==> src/rtl/moore_seq_pkg.sv <==
// Shared helpers for the Moore sequence detector: state width and the
// elaboration-time KMP next-state function used to build the transition table.
package moore_seq_pkg;

  localparam int MAX_PAT_LEN = 16;

  function automatic int state_width(input int pat_len);
    return $clog2(pat_len + 1);
  endfunction

  // Bit m of the pattern counted from the first bit expected on the wire.
  function automatic logic pat_bit(input logic [MAX_PAT_LEN-1:0] pattern,
                                   input int pat_len, input int m);
    return pattern[pat_len-1-m];
  endfunction

  // Longest suffix of (matched prefix of length k, b) that is a pattern prefix,
  // capped at pat_len. From the accept state without overlap, restart from S_0.
  function automatic int next_state(input int k, input logic b,
                                    input logic [MAX_PAT_LEN-1:0] pattern,
                                    input int pat_len, input bit overlap);
    int                 kk;
    int                 best;
    bit                 ok;
    logic [MAX_PAT_LEN:0] s;
    kk = k;
    if (kk > pat_len || (kk == pat_len && !overlap)) kk = 0;
    s = '0;
    for (int i = 0; i <= MAX_PAT_LEN; i++)
      if (i < kk) s[i] = pat_bit(pattern, pat_len, i);
      else if (i == kk) s[i] = b;
    best = 0;
    for (int j = 1; j <= MAX_PAT_LEN; j++) begin
      if (j <= kk + 1 && j <= pat_len) begin
        ok = 1'b1;
        for (int m = 0; m < MAX_PAT_LEN; m++)
          if (m < j && s[kk+1-j+m] != pat_bit(pattern, pat_len, m)) ok = 1'b0;
        if (ok) best = j;
      end
    end
    return best;
  endfunction

endpackage

==> src/rtl/sat_counter.sv <==
// Saturating up-counter with synchronous clear; holds at all-ones.
module sat_counter #(
  parameter int W = 8
) (
  input  logic         clock,
  input  logic         reset,
  input  logic         clr,
  input  logic         inc,
  output logic [W-1:0] q
);

  always_ff @(posedge clock or posedge reset) begin
    if (reset)                 q <= '0;
    else if (clr)              q <= '0;
    else if (inc && ~&q)       q <= q + 1'b1;
  end

endmodule

==> src/rtl/moore_seq_detector.sv <==
// Moore serial pattern detector: state = matched prefix length, detect in the
// accept state, saturating count of entries into the accept state.
module moore_seq_detector
  import moore_seq_pkg::*;
#(
  parameter int                 PAT_LEN = 4,
  parameter logic [PAT_LEN-1:0] PATTERN = 4'b1011,
  parameter int                 OVERLAP = 1,
  parameter int                 CNT_W   = 8,
  localparam int                SW      = state_width(PAT_LEN)
) (
  input  logic             clock,
  input  logic             reset,
  input  logic             clr,
  input  logic             x_valid,
  input  logic             x_in,
  output logic [SW-1:0]    state,
  output logic             detect,
  output logic [CNT_W-1:0] match_count
);

  localparam int            NST    = 2**SW;
  localparam logic [SW-1:0] ACCEPT = SW'(PAT_LEN);

  logic [SW-1:0] ns_tab [NST][2];
  logic [SW-1:0] state_nxt;
  logic          inc;

  // Constant transition table; unreachable encodings fall back to S_0.
  for (genvar k = 0; k < NST; k++) begin : g_tab
    for (genvar b = 0; b < 2; b++) begin : g_bit
      localparam int NS = (k <= PAT_LEN)
        ? next_state(k, 1'(b), MAX_PAT_LEN'(PATTERN), PAT_LEN, OVERLAP != 0) : 0;
      assign ns_tab[k][b] = SW'(NS);
    end
  end

  always_ff @(posedge clock or posedge reset) begin
    if (reset) state <= '0;
    else       state <= state_nxt;
  end

  always_comb begin
    state_nxt = state;
    if (clr)          state_nxt = '0;
    else if (x_valid) state_nxt = ns_tab[state][x_in];
  end

  always_comb begin
    detect = (state == ACCEPT);
    inc    = x_valid && !clr && (state_nxt == ACCEPT);
  end

  sat_counter #(.W(CNT_W)) u_cnt (
    .clock (clock),
    .reset (reset),
    .clr   (clr),
    .inc   (inc),
    .q     (match_count)
  );

endmodule

==> config.mk <==
export PLATFORM = asap7
export DESIGN_NAME = moore_seq_detector
export DESIGN_NICKNAME = d
export VERILOG_FILES = /design/src/rtl/moore_seq_pkg.sv /design/src/rtl/sat_counter.sv /design/src/rtl/moore_seq_detector.sv
export SDC_FILE = /design/constraint.sdc
export NUM_CORES = 1
export LEC_CHECK = 0
export ABC_CLOCK_PERIOD_IN_PS = 335
export BUFFER_PORTS_ARGS = -buffer_cell BUFx2_ASAP7_75t_R
export CAP_MARGIN = 40
export CORE_UTILIZATION = 59
export CORNER = TC
export CTS_BUF_LIST = BUFx2_ASAP7_75t_R
export CTS_CLUSTER_SIZE = 24
export DETAILED_ROUTE_END_ITERATION = 8
export MAX_ROUTING_LAYER = M5
export PLACE_DENSITY = 0.84
export SLEW_MARGIN = 30
export SYNTH_ARGS = -nofsm -noshare
export SYNTH_HDL_FRONTEND = slang
export SYNTH_SLANG_ARGS = --single-unit
==> constraint.sdc <==
# times in ps, capacitances in fF
create_clock -name clock -period 335 [get_ports clock]
set_input_delay 67 -clock clock [delete_from_list [all_inputs] [get_ports clock]]
set_output_delay 67 -clock clock [all_outputs]
set_load 1 [all_outputs]
# == Yosys cells after proc, flatten, opt, wreduce, memory -nomap -nowiden ==
# Memory sizes are Yosys's and may differ from the RTL's.
# Index checks and enable logic that the tools add are counted.
# op_classes
add_sub_neg,1
order_cmp,2
n_eq_ne,2
n_mux,9
n_bitwise,2
reduce_logical,7
# op_table
op,n
8-bit two-way mux,2
3-bit two-way mux,5
6-bit two-way mux,2
8-bit by 1-bit adder with 8-bit output (second input constant),1
8-bit AND reduction,1
3-bit equality test (second input constant),2
4-bit greater-or-equal comparator (second input constant),1
3-bit inverter with 4-bit output,1
1-bit logical AND,3
2-bit greater-or-equal comparator (second input constant),1
1-bit logical NOT,2
1-bit inverter with 2-bit output,1
2-bit nonzero test,1
# totals
ff_bits,11
rom_bits,48
in_bits,5
out_inout_bits,12
elab_cells,26
memories,1
# memory_table
memory,words,width,read_ports,rd_clocked_by_memory_dff,wr,line_no,text
(name not given),8,6,1,0,0,moore_seq_detector.sv:46,else if (x_valid) state_nxt = ns_tab[state][x_in];

# == Logic depth before layout (Yosys ltp) ==
# Gate-level depths: netlist of run 1.
# logic_depth
word_depth,14
ltp_mapped,5
depth_no_buf,4

# == Hierarchy ==
# Synthesis of run 1 repeated with hierarchy kept, for this count alone.
# unflattened
hier_cells,74
area_unflattened_um2,9.579
# by_module_without_submodules
module,instances,cells_each,area_each_um2,seq_area_each_um2
sat_counter,1,47,6.444,3.033
moore_seq_detector,1,27,3.135,1.137

# == Worst setup path before layout of run 1 ==
# Ideal clock, no wire load.
# synth_path
path_type,flip-flop to flip-flop
startpoint,register state[2]
endpoint,register u_cnt.q[3]
setup_ps,8.4
arrival_ps,233.3
required_time_ps,326.6
path_slack_ps,93.3
path_stages_with_launch,6
path_buffers,1
synth_period_minus_slack_ps,241.7
path_cell_list,DFFASRHQNx1 INVx4 OR5x1 BUFx6f OR5x1 AO21x2
# synth_via
elab_chain_cells,13
# synth_lines
item,line_no,text
from (decl),moore_seq_detector.sv:17,"output logic [SW-1:0] state,"
from (signal assigned),moore_seq_detector.sv:40,else state <= state_nxt;
3-bit inverter with 4-bit output (implied by the code),moore_seq_detector.sv:46,
memory 8 x 6 bit,-,
6-bit two-way mux (implied by the code) (2 in series),moore_seq_detector.sv:46,
3-bit two-way mux (implied by the code) (3 in series),moore_seq_detector.sv:46,
3-bit two-way mux (*),moore_seq_detector.sv:46,
3-bit two-way mux (*),moore_seq_detector.sv:45,if (clr) state_nxt = '0;
3-bit equality test (*),moore_seq_detector.sv:51,inc = x_valid && !clr && (state_nxt == ACCEPT);
1-bit logical AND (*),moore_seq_detector.sv:51,
1-bit logical AND (*),sat_counter.sv:15,else if (inc && ~&q) q <= q + 1'b1;
2-bit nonzero test (no line) (*),-,
to (signal assigned),sat_counter.sv:15,
to (decl),sat_counter.sv:9,output logic [W-1:0] q
# Mark *: on every way between the ends. The rest lies on a longest branch, timed or not. The select of a mux whose other input is x is not followed.
# A chain may end at the register's enable or synchronous reset.

# == Worst setup path after layout of run 1 ==
# layout_path
startpoint,register state[2]
endpoint,output port detect
# layout_via
elab_chain_cells,1
# layout_lines
item,line_no,text
3-bit equality test,moore_seq_detector.sv:50,detect = (state == ACCEPT);
to (decl),moore_seq_detector.sv:18,"output logic detect,"
# No other way between the ends.

==> impl_metrics.json, run 1 <==
{
  "initial_core_util_pct": 64.48,
  "cp_data_required_time_ps": 268,
  "pre_cts_ws_ps": 67.22,
  "postCtsSetupRepairBufs": 0,
  "syn_area_um2": 9.739,
  "peakVddDrop_mv": 1.508,
  "drt_wl_total_um": 183,
  "min_period_ps": 261.7,
  "synthFlopType": "DFFASRHQNx1",
  "grt_pass1_vias": 710,
  "clk_pin_slew_worst_paths_ps": 22,
  "fin_skew_ps": 3.310,
  "yosys_register_bits": 11,
  "grt_use_total_pct": 8.940,
  "yosys.area.top_type_share_pct": 42.81,
  "gp_congestion": 0.5404,
  "cts_buffers": 3,
  "cts_buffer_depth": 2,
  "ios": 17,
  "drtIter0Drc": 10,
  "timing.max_cap.violations": 0,
  "cp-start-kind": "flop",
  "max_freq_mhz": 3821,
  "core_area_um2": 15.10,
  "cp_cell_sequence": "INVx4 -> AND3x2 -> BUFx2",
  "clock_latency_ps": 41,
  "grt_first_pass_wirelength_um": 307,
  "cp_slowest_cell": "DFFASRHQNx1",
  "cts_tree": "built",
  "leakage_nw": 9.020,
  "avgViaCountPerCell": 5.924,
  "critPathArrivalTime_ps": 195,
  "root_buffer": "BUFx2",
  "grt_max_degree": 12,
  "maxSlewHeadroom_pct": 71.74,
  "setup_viol": 0,
  "cts_sinks": 11,
  "grt_overflow_total": 0,
  "avgSynthCellArea_um2": 0.1316,
  "worst_slack_ps": 73.28,
  "drcViolationCount": 0,
  "worst_path_largest_cell_delay_ps": 87,
  "hold_viol": 0,
  "syn_inst": 74,
  "drv_slew": 0,
  "dr.pass1.iters": 2,
  "regArea_um2": 4.170,
  "fillers": 75,
  "critPathKind": "flop to output port",
  "final_cells": 131,
  "hold_depth": 2,
  "rr_worst_depth": 4,
  "vias": 776,
  "num-nets-final": 109,
  "ys_top_cells_by_count": "INVx1, DFFASRHQNx1, NOR2x1, OR3x1",
  "die_w_um": 6.062,
  "yosysMostFrequentCell": "INVx1",
  "synth.distinct_cells": 23,
  "hp-class": "input port to flop",
  "synth_area_leaders": "DFFASRHQNx1, INVx1, NOR2x1",
  "die_area_um2": 36.75,
  "cp_max_fo": 6,
  "synth_top_area_cell": "DFFASRHQNx1",
  "cts.repair.resized": 0,
  "wl_per_cell_um": 1.397,
  "synthArstFlopShare_pct": 100.0,
  "yosysWarnings": 1,
  "rsz0062_at_grt": "false",
  "cp-end-kind": "output port",
  "power_density_mw_per_mm2": 4582,
  "num_antenna_cells": 0,
  "synth_seq_area_share_pct": 42.81,
  "drive_gt1_share_pct": 36.89,
  "postRouteAntennaNets": 0,
  "cts_hold_buf": 0,
  "design_area_um2": 12.31,
  "status": "complete, no violations",
  "dp.cells": 127,
  "finalSetupTns_ps": 0,
  "io_buffers": 16,
  "rows": 14,
  "tightest_slew_ps": 90.43,
  "htree_num_levels": 1,
  "period_share_pct": 78.12,
  "multi_input_comb_area_um2": 4.622,
  "dpl-instance-area_um2": 12.01,
  "syn_to_final_growth_pct": 26.35,
  "die_y_um": 6.062,
  "post-dp-hpwl_um": 145.4
}
## path summary, 6_finish.rpt
check                                start         end  slack (ps)
worst max-delay path              state[2]      detect          73
worst min-delay path                   clr  u_cnt.q[7]          41
max in group asynchronous            reset  u_cnt.q[2]         270
worst min register to register  u_cnt.q[7]  u_cnt.q[7]          64
min in group asynchronous            reset    state[1]          43
worst max register to register    state[2]  u_cnt.q[3]          75
## flip-flops by register name (all words and copies together) (netlist names)
name,flops
state,3
u_cnt.q,8
## cells in the final DEF, fill, tap and decap left out, drive strengths merged, types with 4 or more instances in the layout
master,synthesis,layout
AND3,6,6
AO21,4,4
BUF,1,20
DFFASRHQN,11,11
INV,16,16
NOR2,5,5
OA21,4,4
OR3,5,5
TIEHI,1,11
## per-layer routing
| layer | GRT usage (%) | vias up | wire [µm] |
|---|---|---|---|
| M1 | - | 305 | - |
| M2 | 13.50 | 409 | 65 |
| M3 | 14.26 | 47 | 94 |
| M4 | 2.625 | 15 | 14 |
| M5 | 3.067 | 0 | 8 |
| M6 | - | 0 | 0 |
| M7 | - | - | 0 |
## stage by stage
stage	util [%]	hold WS (ps)	power, W
after global routing	81.47	39.23	0.00005876
after detailed placement	79.54	65.35	0.00003197
after CTS	81.47	41.11	0.00005612
after floorplan	-	59.13	0.00002937
final	81.47	40.97	0.00005638
after global placement	79.54	61.46	0.00003194
## power breakdown
part	switching (W)	internal, W	leakage, nW
combinational	0.00000498	0.00000363	7.18
sequential	0.000000708	0.0000222	1.56
clock	0.0000128	0.0000121	0.273
## worst max-delay path: cells and delay by family (launching register included)
family | cells | cell delay [ps]
AND/OR/NAND/NOR | 1 | 30
flip-flops | 1 | 87
buffers and inverters | 2 | 35
## cell type report
type	count	share of cell area [%]
tie	11	3.910
tap	28	6.635
timing repair buffer	16	9.479
inverter	16	6.161
multi-input combinational	45	37.56
clock buffer	4	2.370
sequential	11	33.89
## logic make-up (layout without fill, tap and decap cells)
group,after synthesis,count (layout),share of synthesized area (%)
AND/OR/NAND/NOR,29,29,28.74
buffers and inverters,17,36,9.281
AO/OA/AOI/OAI,16,16,18.71
flip-flops,11,11,42.81
other,1,11,0.4491
Power figures use the tool's default switching activity.
==> run 2, diff against run 1 <==
--- a/config.mk
+++ b/config.mk
@@ -5,16 +5,16 @@
 export SDC_FILE = /design/constraint.sdc
 export NUM_CORES = 1
 export LEC_CHECK = 0
-export ABC_CLOCK_PERIOD_IN_PS = 335
+export ABC_CLOCK_PERIOD_IN_PS = 230
 export BUFFER_PORTS_ARGS = -buffer_cell BUFx2_ASAP7_75t_R
 export CAP_MARGIN = 40
-export CORE_UTILIZATION = 59
+export CORE_UTILIZATION = 50
 export CORNER = TC
 export CTS_BUF_LIST = BUFx2_ASAP7_75t_R
 export CTS_CLUSTER_SIZE = 24
 export DETAILED_ROUTE_END_ITERATION = 8
 export MAX_ROUTING_LAYER = M5
-export PLACE_DENSITY = 0.84
+export PLACE_DENSITY = 0.76
 export SLEW_MARGIN = 30
 export SYNTH_ARGS = -nofsm -noshare
 export SYNTH_HDL_FRONTEND = slang
==> constraint.sdc (replaced) <==
# times in ps, capacitances in fF
create_clock -name clock -period 230 [get_ports clock]
set_input_delay 46 -clock clock [delete_from_list [all_inputs] [get_ports clock]]
set_output_delay 46 -clock clock [all_outputs]
set_load 1 [all_outputs]
==> run 2 against run 1 <==
Sequential cell count unchanged. Final cell count up 14%. Sequential power up 45%. Setup slack worse by 71 ps. Power up 52%. Register-to-register slack worse by 73 ps. Final area up 13%. Critical path depth up 2. Critical endpoint is now u_cnt.q[7]. Largest power group unchanged.
==> impl_metrics.json, run 2 (same netlist as run 1, synthesis figures left out) <==
{
  "cts_sinks": 11,
  "drtIter0Drc": 13,
  "vias": 832,
  "rows": 16,
  "leakage_nw": 11.75,
  "final_cells": 149,
  "r2r-start": "state[2]",
  "cp_max_fo": 5,
  "peakVddDrop_mv": 2.524,
  "power_density_mw_per_mm2": 6180,
  "cp-end-kind": "flop",
  "clk_pin_slew_worst_paths_ps": 21,
  "final_common_cell": "BUFx2",
  "period_share_pct": 98.96,
  "grt_overflow_total": 0,
  "pre_cts_ws_ps": -0.5214,
  "cts_buffer_depth": 2,
  "ios": 17,
  "cp_data_required_time_ps": 252,
  "htree_num_levels": 1,
  "die_y_um": 6.413,
  "cp_top_family": "simple AND/OR/NAND/NOR gates",
  "root_buffer": "BUFx2",
  "multi_input_comb_area_um2": 4.797,
  "drive_gt1_share_pct": 45.30,
  "grt_max_degree": 12,
  "dr.pass1.iters": 2,
  "grt_first_pass_wirelength_um": 323,
  "cp_slowest_cell": "DFFASRHQNx1",
  "largest_reg_flops": 8,
  "worst_slack_ps": 2.389,
  "fillers": 116,
  "max_freq_mhz": 4393,
  "tightest_slew_ps": 92.29,
  "worst_path_largest_cell_delay_ps": 72,
  "cts_tree": "built",
  "min_period_ps": 227.6,
  "cts_buffers": 3,
  "drcViolationCount": 0,
  "cp_cell_sequence": "INVx4 -> OR5x1 -> BUFx6f -> OR3x1 -> AOI21x1",
  "syn_to_final_growth_pct": 42.52,
  "hp-class": "input port to flop",
  "core_area_um2": 18.90,
  "postRouteAntennaNets": 0,
  "num-nets-final": 123,
  "hold_viol": 0,
  "grt_pass1_vias": 784,
  "initial_core_util_pct": 51.54,
  "rsz0062_at_grt": "true",
  "regArea_um2": 4.170,
  "setup_viol": 0,
  "avgViaCountPerCell": 5.584,
  "io_buffers": 16,
  "largest-register": "u_cnt.q",
  "die_w_um": 6.413,
  "dp.cells": 144,
  "drt_wl_total_um": 203,
  "gp_congestion": 0.5277,
  "die_area_um2": 41.13,
  "power_w": 0.00008578,
  "cp-start-kind": "flop",
  "fin_skew_ps": 2.786,
  "num_antenna_cells": 0,
  "critPathKind": "flop to flop",
  "crit_start": "state[2]",
  "maxSlewHeadroom_pct": 71.16,
  "layout_common_cells": "BUFx2, INVx1, BUFx3",
  "finalSetupTns_ps": 0,
  "grt_use_total_pct": 8.191,
  "top_regs": "u_cnt.q (8), state (3)",
  "wl_per_cell_um": 1.362,
  "drv_slew": 0,
  "status": "complete, no violations",
  "clock_latency_ps": 41,
  "hold_path.startpoint": "clr",
  "timing.max_cap.violations": 0,
  "path_buf_inv": 2,
  "post-dp-hpwl_um": 158.7,
  "critPathArrivalTime_ps": 250,
  "cts_hold_buf": 0
}
run 2: cell types whose count changed in the layout (fill, tap and decap cells not counted):
cell	before	now
BUFx6f	0	1
AND5x1	3	2
BUFx3	0	13
AND5x2	0	1
run 2: area by class of cell:
cell class	instances	area share, %
Inverter	16	5.462
Multi-Input combinational cell	45	34.56
Tie cell	11	3.466
Sequential cell	11	30.04
Timing Repair Buffer	30	17.65
Tap cell	32	6.723
Clock buffer	4	2.101
run 2: metrics by stage:
stage / utilization [%] / cell area, µm² / hold WS [ps]
after floorplan: - / 10.18 / 40.61
after global placement: 70.52 / 13.33 / 63.32
after detailed placement: 70.52 / 13.33 / 65.72
after CTS: 72.99 / 13.79 / 18.80
after global routing: 73.46 / 13.88 / 16.79
final: 73.46 / 13.88 / 19.05
run 2: path summary, 6_finish.rpt:
check	endpoint	slack, ps	cells after the start
setup / recovery	u_cnt.q[7]	2	5
min in group asynchronous	u_cnt.q[5]	22	2
max in group asynchronous	u_cnt.q[0]	186	2
hold / removal	u_cnt.q[7]	19	2
setup reg to reg	u_cnt.q[7]	2	5
hold reg to reg	u_cnt.q[7]	63	1
run 2: where the power goes:
| group | switching [W] | internal, W |
|---|---|---|
| Combinational | 0.00000833 | 0.00000756 |
| Sequential | 0.000000836 | 0.0000323 |
| Clock | 0.0000192 | 0.0000176 |
| Total | 0.0000283 | 0.0000574 |
run 2: repair_timing:
item	in CTS	in global routing
resized for setup	1	0
pin swaps	0	2
cloned	0	0
setup endpoints to repair	2	6
setup buffers	0	1
run 2: worst reg2reg max path, stage by stage (launching register included):
cell and delay (ps):
DFFASRHQNx1 72, INVx4 12, OR5x1 55, BUFx6f 27
OR3x1 30, AOI21x1 13
run 2: per-layer routing:
| metal | vias up | GRT usage, % | routed length [µm] |
|---|---|---|---|
| M1 | 333 | - | - |
| M2 | 432 | 13.49 | 75 |
| M3 | 54 | 12.58 | 101 |
| M4 | 13 | 1.818 | 19 |
| M5 | 0 | 2.899 | 7 |
| M6 | 0 | - | 0 |
| M7 | - | - | 0 |
==> run 3, diff against run 2 <==
--- a/config.mk
+++ b/config.mk
@@ -5,17 +5,17 @@
 export SDC_FILE = /design/constraint.sdc
 export NUM_CORES = 1
 export LEC_CHECK = 0
+export ABC_AREA = 1
 export ABC_CLOCK_PERIOD_IN_PS = 230
 export BUFFER_PORTS_ARGS = -buffer_cell BUFx2_ASAP7_75t_R
 export CAP_MARGIN = 40
-export CORE_UTILIZATION = 50
+export CORE_UTILIZATION = 52
 export CORNER = TC
 export CTS_BUF_LIST = BUFx2_ASAP7_75t_R
 export CTS_CLUSTER_SIZE = 24
 export DETAILED_ROUTE_END_ITERATION = 8
 export MAX_ROUTING_LAYER = M5
-export PLACE_DENSITY = 0.76
-export SLEW_MARGIN = 30
+export PLACE_DENSITY = 0.77
 export SYNTH_ARGS = -nofsm -noshare
 export SYNTH_HDL_FRONTEND = slang
 export SYNTH_SLANG_ARGS = --single-unit
==> run 3 against run 2 <==
Sequential power down 4%. Final area rose by 19%. Area after synthesis is 31% higher. Routed wire length rose by 6.9%. Clock power is 1% higher. Synthesized cell count is 24% higher. Setup slack better by 2.8 ps. Die area grew 17%. Clock skew up 0.50 ps. Critical path depth fell by 2. Hold slack better by 3.0 ps. Sequential cell count did not move. Largest power group unchanged.
==> impl_metrics.json, run 3 <==
{
  "status": "complete, no violations",
  "clk_pin_slew_worst_paths_ps": 23,
  "cp-start-kind": "flop",
  "finalSetupTns_ps": 0,
  "die_y_um": 6.947,
  "r2r-start": "u_cnt.q[1]",
  "top_regs": "u_cnt.q (8), state (3)",
  "clock_latency_ps": 41,
  "core_area_um2": 23.88,
  "layout_common_cells": "BUFx2, BUFx3, DFFASRHQNx1, TIEHIx1, AOI21x1",
  "cts_buffer_depth": 2,
  "final_common_cell": "BUFx2",
  "avgSynthCellArea_um2": 0.1383,
  "rsz0062_at_grt": "false",
  "wl_per_cell_um": 1.292,
  "dr.pass1.iters": 2,
  "synthArstFlopShare_pct": 100.0,
  "rows": 18,
  "initial_core_util_pct": 53.30,
  "drv_slew": 0,
  "crit_start": "u_cnt.q[4]",
  "drtIter0Drc": 10,
  "avgViaCountPerCell": 5.196,
  "period_share_pct": 97.74,
  "cp_data_required_time_ps": 184,
  "largest-register": "u_cnt.q",
  "post-dp-hpwl_um": 185.9,
  "maxSlewHeadroom_pct": 70.70,
  "synthFlopType": "DFFASRHQNx1",
  "cts_hold_buf": 0,
  "die_w_um": 6.947,
  "drt_wl_total_um": 217,
  "min_period_ps": 224.8,
  "yosys_register_bits": 11,
  "cp-end-kind": "output port",
  "postLayoutCoreUtil_pct": 69.29,
  "cts_buffers": 3,
  "drcViolationCount": 0,
  "htree_num_levels": 1,
  "synth.distinct_cells": 24,
  "fin_skew_ps": 3.285,
  "cts_sinks": 11,
  "synth_top_area_cell": "DFFASRHQNx1",
  "critPathKind": "flop to output port",
  "die_area_um2": 48.26,
  "ys_top_cells_by_count": "DFFASRHQNx1, INVx1, AOI21x1",
  "timing.max_cap.violations": 0,
  "num_antenna_cells": 0,
  "leakage_nw": 13.65,
  "syn_to_final_growth_pct": 30.01,
  "rr_endpoint": "u_cnt.q[3]",
  "grt_max_degree": 12,
  "rr_worst_depth": 6,
  "postRouteAntennaNets": 0,
  "io_buffers": 16,
  "ios": 17,
  "syn_area_um2": 12.73,
  "yosysWarnings": 1,
  "drive_gt1_share_pct": 45.45,
  "cp_max_fo": 3,
  "grt_first_pass_wirelength_um": 373,
  "yosys.area.top_type_share_pct": 32.76,
  "grt_pass1_vias": 886,
  "hp-class": "input port to async pin",
  "grt_overflow_total": 0,
  "cts_tree": "built",
  "power_density_mw_per_mm2": 4841,
  "r2r_slack_ps": 9,
  "peakVddDrop_mv": 2.360,
  "largest_reg_flops": 8,
  "gp_congestion": 0.4988,
  "synth_seq_area_share_pct": 32.76,
  "synth_area_leaders": "DFFASRHQNx1, AOI21x1, NOR2x2",
  "grt_use_total_pct": 7.742,
  "root_buffer": "BUFx2",
  "setup_viol": 0,
  "hold_viol": 0,
  "tightest_slew_ps": 93.77,
  "num-nets-final": 138,
  "vias": 873,
  "syn_inst": 92,
  "max_freq_mhz": 4448,
  "critPathArrivalTime_ps": 179
}
-- run 3: layer usage --
metal  up-vias  global-route usage, %  wire (µm)
M1         357                      -          -
M2         465                  13.34         86
M3          36                  11.90        109
M4          15                  1.701         12
M5           0                  2.087         10
M6           0                      -          0
M7           -                      -          0
-- run 3: where the power goes --
group	leakage, nW	total (W)	internal [W]	switching [W]
Sequential	1.55	0.0000317	0.0000314	0.000000333
Clock	0.273	0.0000372	0.0000176	0.0000196
Combinational	11.8	0.0000112	0.00000347	0.00000768
-- run 3: how the worst max path moves through the flow --
| stage | cells past startpoint | endpoint | slack, ps |
|---|---|---|---|
| after global routing | 7 | u_cnt.q[5] | 0.7 |
| after global placement | 7 | u_cnt.q[6] | 11 |
| after detailed placement | 6 | u_cnt.q[0] | 7 |
| after CTS | 3 | match_count[0] | 0.7 |
| final | 3 | match_count[4] | 5 |
| after floorplan | 7 | u_cnt.q[5] | 4 |
-- run 3: layout make-up --
type / instances / area [µm²]
fill: 123 / 7.334
inverter: 17 / 0.8894
timing repair buffer: 29 / 2.304
multi-input combinational: 60 / 7.363
clock buffer: 4 / 0.2916
tap: 36 / 1.050
tie: 11 / 0.4811
sequential: 11 / 4.170
-- run 3: cell families (layout without fill, tap and decap cells) --
group           Yosys count  count (layout)  synth area share [%]
other cells               1              11                0.3436
compound gates           22              22                 20.05
simple gates             34              34                 32.76
buf+inv                  20              50                 9.049
flops                    11              11                 32.76
xor+xnor                  4               4                 5.040
-- run 3: critical path, stage by stage, from the launching register on --
cell and delay [ps]:
DFFASRHQNx1 71, BUFx3 30, INVx1 15, BUFx2 22
-- run 3: stage by stage --
step / cells / instance area [µm²] / power [W] / hold WS [ps] / setup WS, ps
after floorplan: 102 / 13.17 / 0.00004102 / 47.60 / 3.673
after global placement: 160 / 15.86 / 0.00004365 / 69.90 / 10.78
after detailed placement: 160 / 15.86 / 0.00004380 / 70.27 / 6.513
after CTS: 164 / 16.18 / 0.00008049 / 22.48 / 0.7473
after global routing: 168 / 16.55 / 0.00008253 / 22.82 / 0.6948
final: 168 / 16.55 / 0.00008010 / 22.00 / 5.201
-- run 3: timing repair --
action                                  4_1_cts  5_1_grt
resized for setup                             2        1
endpoints found under the setup margin        2        4
setup buffers                                 0        5
